### src/rtl/pipeline_flow_ctrl.sv
// rtl/pipeline_flow_ctrl.sv - valid tracking and 2-entry skid buffer controlling an enable-gated datapath
//
// Ports:
//   clk, rst_n           clock, asynchronous active-low reset
//   flush                synchronous clear of in-flight items and buffered results
//   in_valid, in_ready   upstream operand handshake (in_ready == en)
//   en                   advance enable for every external datapath stage register
//   pipe_data            result at the datapath's last stage
//   out_valid, out_ready downstream result handshake
//   out_data             oldest buffered result
//   occupancy            valid items in the pipeline plus the buffer
module pipeline_flow_ctrl #(
    parameter int WIDTH   = 8,
    parameter int LATENCY = 3
) (
    input  logic                             clk,
    input  logic                             rst_n,
    input  logic                             flush,
    input  logic                             in_valid,
    output logic                             in_ready,
    output logic                             en,
    input  logic [WIDTH-1:0]                 pipe_data,
    output logic                             out_valid,
    input  logic                             out_ready,
    output logic [WIDTH-1:0]                 out_data,
    output logic [$clog2(LATENCY+3)-1:0]     occupancy
);

    localparam int OCC_W = $clog2(LATENCY + 3);

    logic [LATENCY-1:0] vld;
    logic [LATENCY-1:0] vld_next;
    logic [1:0]         buf_cnt;
    logic               wr_ptr;
    logic               rd_ptr;
    logic [WIDTH-1:0]   mem [2];
    logic               push;
    logic               pop;

    // The pipeline only stalls when a result is waiting at the last stage
    // and there is nowhere to put it. Deliberately independent of out_ready
    // so no combinational path runs from downstream back to upstream.
    assign en        = !(vld[LATENCY-1] && (buf_cnt == 2'd2)) && !flush;
    assign in_ready  = en;
    assign push      = en && vld[LATENCY-1];
    assign out_valid = (buf_cnt != 2'd0);
    assign pop       = out_valid && out_ready && !flush;
    assign out_data  = mem[rd_ptr];

    always_comb begin
        vld_next    = '0;
        vld_next[0] = in_valid;
        for (int k = 1; k < LATENCY; k++) begin
            vld_next[k] = vld[k-1];
        end
    end

    always_comb begin
        occupancy = OCC_W'(buf_cnt);
        for (int k = 0; k < LATENCY; k++) begin
            occupancy = occupancy + OCC_W'(vld[k]);
        end
    end

    always_ff @(posedge clk or negedge rst_n) begin
        if (!rst_n) begin
            vld     <= '0;
            buf_cnt <= 2'd0;
            wr_ptr  <= 1'b0;
            rd_ptr  <= 1'b0;
        end else if (flush) begin
            vld     <= '0;
            buf_cnt <= 2'd0;
            wr_ptr  <= 1'b0;
            rd_ptr  <= 1'b0;
        end else begin
            if (en) begin
                vld <= vld_next;
            end
            if (push) begin
                wr_ptr <= !wr_ptr;
            end
            if (pop) begin
                rd_ptr <= !rd_ptr;
            end
            case ({push, pop})
                2'b10:   buf_cnt <= buf_cnt + 2'd1;
                2'b01:   buf_cnt <= buf_cnt - 2'd1;
                default: buf_cnt <= buf_cnt;
            endcase
        end
    end

    // Result storage carries no reset; out_data is only meaningful with out_valid.
    always_ff @(posedge clk) begin
        if (push) begin
            mem[wr_ptr] <= pipe_data;
        end
    end

endmodule
### config.mk
export PLATFORM = asap7
export DESIGN_NAME = pipeline_flow_ctrl
export DESIGN_NICKNAME = d
export VERILOG_FILES = /design/src/rtl/pipeline_flow_ctrl.sv
export SDC_FILE = /design/constraint.sdc
export NUM_CORES = 1
export LEC_CHECK = 0
export BUFFER_PORTS_ARGS = -buffer_cell BUFx2_ASAP7_75t_R
export CELL_PAD_IN_SITES_DETAIL_PLACEMENT = 2
export CELL_PAD_IN_SITES_GLOBAL_PLACEMENT = 2
export CORE_MARGIN = 1
export CORE_UTILIZATION = 35
export CORNER = TC
export CTS_CLUSTER_SIZE = 12
export DETAILED_ROUTE_END_ITERATION = 10
export PLACE_DENSITY_LB_ADDON = 0.1
export SYNTH_ARGS = -nofsm -noshare
export SYNTH_HDL_FRONTEND = slang
export SYNTH_SLANG_ARGS = --single-unit
### constraint.sdc
# times in ps, capacitances in fF
create_clock -name clk -period 290 [get_ports clk]
set_input_delay 14.5 -clock clk [delete_from_list [all_inputs] [get_ports clk]]
set_output_delay 14.5 -clock clk [all_outputs]
set_load 2 [all_outputs]
==> summary.txt, run 1 <==
router iterations before antenna repair - 2
initial core utilization - 36.92%
Avg Inst Size Synth - 0.1356 um2
DR WL M3 - 183 um
Pwr Density - 9974 nW/um2
RSZ-0062 raised after global routing - yes
DRT antenna net count - 0
setup ws final - -33.50 ps
share of post-route cells with drive strength above 1 - 53.44%
num rows - 25
RR Startpoint - buf_cnt[0]
Synth Instances - 129
Unique masters post-synth - 22
initial drt markers - 22
Leak Pwr - 18.40 nW
Overall Global Routing Usage - 6.077%
Max-Cap Viols - 0
leading cell types in the layout, fill and taps excluded - BUFx2 (51), NAND2x1 (29), OA21x2 (26), INVx1 (16), DFFHQNx1 (16)
crit-path most repeated cell - FAx1
TritonCTS buffer count - 3
register area - 7.319 um2
register area share after synthesis - 41.83%
post-layout minimum cycle time - 323.5 ps
Routed WL - 373 um
critical path, cell by cell - FAx1, AND2x2, FAx1, INVx1, BUFx3
largest net degree at the start of global routing - 18
most common library cell in the layout ignoring fill and taps - BUFx2
Clock H-tree levels - 1
Final Max Tran Viols - 0
wl on M2 - 138 um
global route overflow - 0
Finish-stage setup viols - 2
first-pass GRT wire length - 608 um
yosys warns - 1
peak fanout along the critical path - 3
clock root buffer - BUFx2
post-route setup TNS - -44.39 ps
critical path class - flip-flop to output port
TritonCTS Sinks - 23
failing checks - setup timing
maximum vdd drop - 2.202 mV
Reg2Reg Depth - 7
Die H - 9.070 um
Layout Area Growth over Synthesis - 30.17%
dpl hpwl - 252.6 um
Worst Path Required - 276 ps
Hold Path Class - input pin to flip-flop
full die area - 82.26 um2
# diodes - 0
input/output buffers - 26
footprint of the multi-input gates - 8.325 um2
CP arrival - 309 ps
min-delay src - flush
Max stage delay on crit path - 80 ps
Crit-path slowest cell - DFFASRHQNx1
DRC Markers - 0
Worst Setup SP - vld[0]
# IOs - 27
Worst Setup Start Kind - flip-flop
Vias - 1299
CP top delay family - adder cells
Final Net Count - 205
DP Worst Slack - 21.17 ps
worst hold path depth - 4
TritonCTS clock tree - done
via-per-instance ratio - 5.435
Yosys reg bits - 23
Worst slew margin - 72.06%
Die Wd - 9.070 um
Layout Skew - 5.476 ps
clk buf depth - 2
Crit path depth - 5
part of the cycle the worst path needs - 111.6%
RD Place Congestion - 0.5025
mapped cell area - 17.50 um2
core area - 47.39 um2
Worst-Margin Slew - 89.41 ps
Fin. Hold Viols - 0
vias in the first global route - 1391
status - finished with violations
routed length on M4 - 29 um
Achievable Freq - 3.091 GHz
Fill cells - 356
Wirelength per Cell - 1.561 um
Worst-Skew Late Latency - 52 ps
Worst-path clk slew - 45 ps
crit path capture type - output port
Worst Path Buf+Inv - 2
==> timing repair <==
item                                   in CTS  in global routing
setup buffers                               2                  2
gates cloned                                0                  0
pin swaps                                   4                  3
resized for setup                           3                  1
setup endpoints to repair                   4                  2
endpoints found under the hold margin      27                  0
hold buffers                               25                  0
==> through the flow <==
stage          cells  total power [W]  hold slack (ps)  area [um2]  util [%]
4_1_cts          237        0.0002266            5.758       22.58     47.66
3_5_place_dp     206        0.0001794            14.72       20.25     42.74
6_report         239        0.0002272            4.599       22.77     48.06
3_3_place_gp     206        0.0001781            14.69       20.25     42.74
5_1_grt          239        0.0002349            6.076       22.77     48.06
2_1_floorplan    135        0.0001628           -6.663       17.76         -
==> cell families (layout without fill, tap and decap cells) <==
group | after synthesis | after routing | synth area share [%]
AO/OA/AOI/OAI | 36 | 36 | 22.83
XOR/XNOR | 1 | 1 | 0.9167
adder cells (fa/ha/maj) | 2 | 2 | 2.333
buffers and inverters | 24 | 78 | 10.42
flip-flops | 23 | 23 | 41.83
other | 1 | 7 | 0.2500
AND/OR/NAND/NOR | 42 | 42 | 21.42
==> registers in the layout, summed over array words and instances, names as in the netlist <==
| register | flops |
|---|---|
| rd_ptr | 1 |
| mem | 16 |
| wr_ptr | 1 |
| buf_cnt | 2 |
| vld | 3 |
==> cell type report <==
| class | count | area share, % |
|---|---|---|
| multi-input combinational | 81 | 36.56 |
| sequential | 23 | 32.14 |
| timing repair buffer | 57 | 18.82 |
| tap | 50 | 6.402 |
| inverter | 17 | 3.457 |
| tie | 7 | 1.344 |
| clock buffer | 3 | 0.9603 |
| clock inverter | 1 | 0.3201 |
==> where the power goes <==
group | internal, W | leakage (nW) | switching [W]
Combinational | 0.0000444 | 13.5 | 0.0000280
Clock | 0.0000123 | 0.281 | 0.0000320
Sequential | 0.0000999 | 4.65 | 0.0000107
Total | 0.000157 | 18.4 | 0.0000706
==> worst min-delay path: stages <==
cell and delay (ps):
BUFx2 13, BUFx2 20, BUFx2 23, AOI21x1 9
==> synthesized netlist by cell type <==
cell type / number / area (um2)
AOI21x1: 4 / 0.4666
DFFASRHQNx1: 7 / 2.654
NAND2x2: 1 / 0.1458
BUFx12f: 2 / 0.5249
OR2x2: 3 / 0.2624
AND2x2: 3 / 0.2624
DFFHQNx1: 16 / 4.666
INVx4: 1 / 0.08748
INVx1: 16 / 0.6998
BUFx6f: 2 / 0.2916
OA21x2: 26 / 2.654
BUFx2: 3 / 0.2187
NAND2x1: 29 / 2.537
TIEHIx1: 1 / 0.04374
AO21x1: 2 / 0.1750
AND3x1: 2 / 0.1750
OA211x2: 2 / 0.2333
FAx1: 2 / 0.4082
AO211x2: 2 / 0.4666
XNOR2x2: 1 / 0.1604
AND4x1: 1 / 0.1021
OR3x1: 3 / 0.2624
==> routing by layer <==
layer	global-route usage [%]	part of all wire, %	vias to the layer above
M6	0	0	0
M3	12.57	49	52
M5	2.543	5.9	0
M1	-	-	517
M7	0	0	-
M4	2.378	7.8	20
M2	12.06	37	710
==> path summary, 6_finish.rpt <==
check,to,slack (ps)
worst max-delay path,occupancy[1],-33
worst min-delay path,vld[2],5
worst max register to register,vld[0],31
worst min register to register,mem[1][7],64
max in group asynchronous,buf_cnt[1],258
min in group asynchronous,vld[0],13
Note: power is estimated with default switching activity, not from simulation.
==> run 2: changes to the inputs <==
- CTS_CLUSTER_DIAMETER: not set -> 25
- SETUP_SLACK_MARGIN: not set -> 40.0
==> run 2 against run 1 <==
The flow still finishes with violations (setup timing). Sequential share of layout area decreased by 2.7 points. Wire length grew 17%. Largest power group unchanged. Power is 2.5% higher.
==> summary.txt, run 2 (synthesized netlist as in run 1, its figures left out) <==
Fill cells - 346
Worst Path Required - 276 ps
Internal Power - 0.0001608 W
Placed Area - 20.25 um2
core area - 47.39 um2
Worst-Skew Late Latency - 51 ps
setup ws final - -29.62 ps
crit path capture type - output port
Non-Filler Cell Area, Final - 24.90 um2
first-pass GRT wire length - 647 um
post-route setup TNS - -47.18 ps
DRT antenna net count - 0
Reg power frac - 47.4%
initial core utilization - 36.92%
Worst-Margin Slew - 81.78 ps
DRC Markers - 0
TritonCTS buffer count - 3
dpl hpwl - 255.2 um
peak fanout along the critical path - 2
Worst slew margin - 74.44%
input/output buffers - 26
failing checks - setup timing
most flop-heavy register - mem
Worst-path clk slew - 44 ps
Top Registers - mem (16), vld (3), buf_cnt (2)
Finish-stage setup viols - 3
clk buf depth - 2
TritonCTS clock tree - done
post-layout minimum cycle time - 319.6 ps
Achievable Freq - 3.129 GHz
Die H - 9.070 um
Post-Route Utilization - 52.55%
global route overflow - 0
# diodes - 0
Layout Area Growth over Synthesis - 42.33%
Overall Global Routing Usage - 6.479%
Clock H-tree levels - 1
Fin. Hold Viols - 0
DP Worst Slack - 26.39 ps
Wirelength per Cell - 1.730 um
Final Max Tran Viols - 0
share of post-route cells with drive strength above 1 - 57.43%
part of the cycle the worst path needs - 110.2%
Worst Setup Start Kind - flip-flop
Clock power frac - 18.7%
P_sw - 0.00007204 W
initial drt markers - 24
Max-Cap Viols - 0
Total Power - 0.0002329 W
Final Net Count - 218
status - finished with violations
RD Place Congestion - 0.4932
Die Wd - 9.070 um
max FFs per register - 16
vias in the first global route - 1429
critical path class - flip-flop to output port
largest net degree at the start of global routing - 19
Vias - 1358
Routed WL - 436 um
most common library cell in the layout ignoring fill and taps - BUFx2
clock root buffer - BUFx2
Pwr Density - 9351 nW/um2
# IOs - 27
TritonCTS Sinks - 23
Sw Ratio - 30.94%
combinational power share - 34.0%
Layout Skew - 5.430 ps
CP arrival - 305 ps
RSZ-0062 raised after global routing - yes
Leak Pwr - 22.95 nW
full die area - 82.26 um2
maximum vdd drop - 2.149 mV
router iterations before antenna repair - 3
Hold Path Class - input pin to flip-flop
leading cell types in the layout, fill and taps excluded - BUFx2 (48), NAND2x1 (28), OA21x2 (26), DFFHQNx1 (16)
via-per-instance ratio - 5.389
num rows - 25
==> run 2: cell types whose count changed in the layout (fill, tap and decap cells not counted), sizes merged <==
cell,before,now
AO211,2,3
BUF,60,72
==> run 2: timing repair <==
item                                    CTS  global route
setup buffers                             8             8
resized for setup                        23             2
gates cloned                              0             1
endpoints found under the setup margin    5            22
hold buffers                             25             0
pin swaps                                 6             2
hold endpoints to repair                 27             0
==> run 2: final cells by class <==
| type | instances | area, um2 | area share (%) |
|---|---|---|---|
| multi-input combinational | 82 | 8.675 | 34.84 |
| sequential | 23 | 7.319 | 29.39 |
| timing repair buffer | 69 | 6.022 | 24.18 |
| tap | 50 | 1.458 | 5.855 |
| inverter | 17 | 0.8311 | 3.337 |
| tie | 7 | 0.3062 | 1.230 |
| clock buffer | 3 | 0.2187 | 0.8782 |
| clock inverter | 1 | 0.07290 | 0.2927 |
==> run 2: worst paths after layout <==
path                                 start  depth (start not counted)  slack (ps)            to
worst max-delay path                vld[1]                          5         -30  occupancy[1]
worst min-delay path                 flush                          4           9        vld[0]
worst max register to register  buf_cnt[0]                          8          41        wr_ptr
min in group asynchronous            rst_n                          5          14    buf_cnt[0]
max in group asynchronous            rst_n                          5         256        wr_ptr
worst min register to register   mem[1][0]                          2          64     mem[1][0]
==> run 2: metal layers <==
metal | routed length [um] | global-route usage, % | vias up
M1 | - | - | 546
M2 | 154 | 12.39 | 740
M3 | 241 | 14.45 | 52
M4 | 25 | 1.861 | 20
M5 | 15 | 2.543 | 0
M6 | 0 | 0 | 0
M7 | 0 | 0 | -
==> run 2: power groups by stage <==
stage               clock network [W]  registers (W)   logic, W
floorplan                           0       0.000113  0.0000495
global placement                    0       0.000114  0.0000644
detailed placement                  0       0.000114  0.0000658
CTS                         0.0000452       0.000110  0.0000757
global route                0.0000474       0.000111  0.0000834
finish                      0.0000434       0.000110  0.0000791
==> run 2: worst max-delay path, stage by stage (launching register included) <==
cell and delay, ps:
DFFASRHQNx1 78, FAx1 65, AND2x2 34, FAx1 42, INVx1 15, BUFx3 20
==> run 2: stage by stage <==
stage	hold slack (ps)	cells
after floorplan	-6.663	135
after global placement	14.63	206
after detailed placement	14.57	206
after CTS	7.272	243
after global routing	9.069	252
final	8.972	252
==> run 3: changes to the inputs <==
- ABC_AREA: not set -> 1
- CORE_UTILIZATION: 35 -> 30
- TNS_END_PERCENT: not set -> 20
==> run 3 against run 2 <==
Synthesized cell count rose by 13%. The run still ends with setup timing unresolved. Cell count rose by 9.5%. Combinational power rose by 66%. Wire length fell by 0.69%. Register-to-register slack improved by 3 ps. Power rose by 26%. Worst setup slack got worse by 1.5 ps. Maximum frequency fell by 0.48%. Die area rose by 17%. Via count rose by 6.4%. First-iteration DRC count fell by 54%. Clock power barely moved.
==> summary.txt, run 3 <==
Routed WL - 433 um
synth top area cells - DFFHQNx1 (25%), DFFASRHQNx1 (14%), OAI21x1 (11%), NAND2x1 (9.1%), AO21x1 (8.1%)
Wirelength per Cell - 1.569 um
TritonCTS clock tree - done
Worst-Skew Late Latency - 51 ps
Die H - 9.822 um
worst hold path depth - 5
DR WL M3 - 217 um
initial core utilization - 31.22%
# IOs - 27
Worst Setup Start Kind - flip-flop
Total Power - 0.0002924 W
reg-to-reg slack, setup - 44 ps
yosys warns - 1
leading cell types in the layout, fill and taps excluded - BUFx2 (48), INVx1 (25), OAI21x1 (18), BUFx3 (18), AO21x1 (17)
cell accounting for the most synthesized area - DFFHQNx1
register area share after synthesis - 39.87%
Worst-Margin Slew - 100.5 ps
part of the cycle the worst path needs - 110.7%
M2 Use GR - 12.96%
setup ws final - -31.15 ps
M4 GRT Util - 1.373%
ys flop type - DFFHQNx1
DRC Markers - 0
most used routing layer - M2
full die area - 96.47 um2
Leak Pwr - 21.69 nW
Hold Path Class - input pin to flip-flop
RR Startpoint - buf_cnt[0]
Finish-stage setup viols - 2
share of post-route cells with drive strength above 1 - 40.91%
ys async rst share - 30.43%
failing checks - setup timing
Fin. Hold Viols - 0
Max-Cap Viols - 0
Layout Area Growth over Synthesis - 43.13%
vias in the first global route - 1528
crit path capture type - output port
Worst slew margin - 68.60%
Post-Route Utilization - 44.69%
RD Place Congestion - 0.4872
CP arrival - 307 ps
Fill cells - 395
core area - 58.79 um2
Worst Path Required - 276 ps
router iterations before antenna repair - 2
Clock H-tree levels - 1
peak fanout along the critical path - 2
Top Registers - mem (16), vld (3), buf_cnt (2)
max FFs per register - 16
TritonCTS Sinks - 23
most common library cell in the layout ignoring fill and taps - BUFx2
input/output buffers - 26
Die Wd - 9.822 um
# diodes - 0
mapped cell area - 18.36 um2
num rows - 28
Endpoint, Worst Hold - vld[0]
initial drt markers - 11
wl on M2 - 180 um
Layout Skew - 4.970 ps
post-layout minimum cycle time - 321.1 ps
clk buf depth - 2
largest net degree at the start of global routing - 19
TritonCTS buffer count - 3
Worst-path clk slew - 44 ps
Synth top area share - 25.42%
Final Max Tran Viols - 0
routed length on M4 - 24 um
min-delay src - in_valid
status - finished with violations
global route overflow - 0
Vias - 1445
RSZ-0062 raised after global routing - yes
critical path class - flip-flop to output port
most common cell in the netlist - INVx1
via-per-instance ratio - 5.236
Final Net Count - 236
Achievable Freq - 3.114 GHz
GR M3 Demand/Resource - 11.88%
first-pass GRT wire length - 717 um
Synth Instances - 146
Yosys reg bits - 23
dpl hpwl - 299.4 um
clock root buffer - BUFx2
Pwr Density - 11130 nW/um2
Overall Global Routing Usage - 5.744%
Reg2Reg Depth - 9
Avg Inst Size Synth - 0.1257 um2
most flop-heavy register - mem
Critical R2R Capture - buf_cnt[0]
Unique masters post-synth - 24
DRT antenna net count - 0
synth cell count leaders - INVx1 (28), NAND2x1 (19), OAI21x1 (18), AO21x1 (17), DFFHQNx1 (16)
maximum vdd drop - 2.222 mV
==> run 3: final cells by class <==
| class | instances | area [um2] | area share (%) |
|---|---|---|---|
| clock buffers | 3 | 0.2187 | 0.8324 |
| well taps | 56 | 1.633 | 6.215 |
| tie cells | 7 | 0.3062 | 1.165 |
| clock inverters | 1 | 0.07290 | 0.2775 |
| inverters | 29 | 1.429 | 5.438 |
| flip-flops and latches | 23 | 7.319 | 27.86 |
| repair buffers | 70 | 5.847 | 22.25 |
| multi-input cells | 87 | 9.448 | 35.96 |
==> run 3: critical path, cell delays in order, from the launching register on <==
cell and delay (ps):
DFFASRHQNx1 79, FAx1 64, AND2x2 35, FAx1 42
INVx1 14, BUFx3 20
==> run 3: power breakdown <==
| group | switching (W) | internal [W] |
|---|---|---|
| clock network | 0.0000314 | 0.0000123 |
| logic | 0.0000670 | 0.0000636 |
| registers | 0.00000839 | 0.000110 |
| total | 0.000107 | 0.000186 |
==> run 3: how the worst max path moves through the flow <==
stage,start,endpoint,cells past startpoint
detailed placement,vld[1],occupancy[1],5
finish,vld[1],occupancy[1],5
floorplan,buf_cnt[1],mem[0][0],6
CTS,vld[0],occupancy[1],5
global placement,buf_cnt[1],mem[0][7],5
global route,vld[0],occupancy[1],5
==> run 3: per-stage QoR <==
step / hold WS (ps) / cell area [um2] / setup slack, ps / std cells / setup TNS, ps
after floorplan: -6.663 / 18.62 / 9.151 / 152 / 0
final: 6.183 / 26.27 / -31.15 / 276 / -42.56
after detailed placement: 15.23 / 21.91 / 15.16 / 232 / 0
after CTS: 6.950 / 25.27 / -27.20 / 269 / -36.54
after global routing: 6.830 / 26.27 / -43.13 / 276 / -68.49
after global placement: 15.00 / 21.91 / 19.67 / 232 / 0
==> run 3: layer usage <==
layer,vias up,share of wire [%]
M1,590,-
M2,794,42
M3,46,50
M4,15,5.5
M5,0,2.3
M6,0,0
M7,-,0
==> run 3: timing repair <==
action,4_1_cts,5_1_grt
setup buffers,8,7
setup endpoints to repair,23,27
pin swaps,20,10
resized for setup,19,8
endpoints found under the hold margin,28,0
hold buffers,25,0
==> run 3: kinds of logic after synthesis <==
family / count (synthesis) / share of synthesized area (%)
fa+ha+maj: 2 / 2.224
flops: 23 / 39.87
buf+inv: 35 / 10.64
simple gates: 41 / 20.65
xor+xnor: 2 / 1.747
compound gates: 42 / 24.62
other cells: 1 / 0.2383
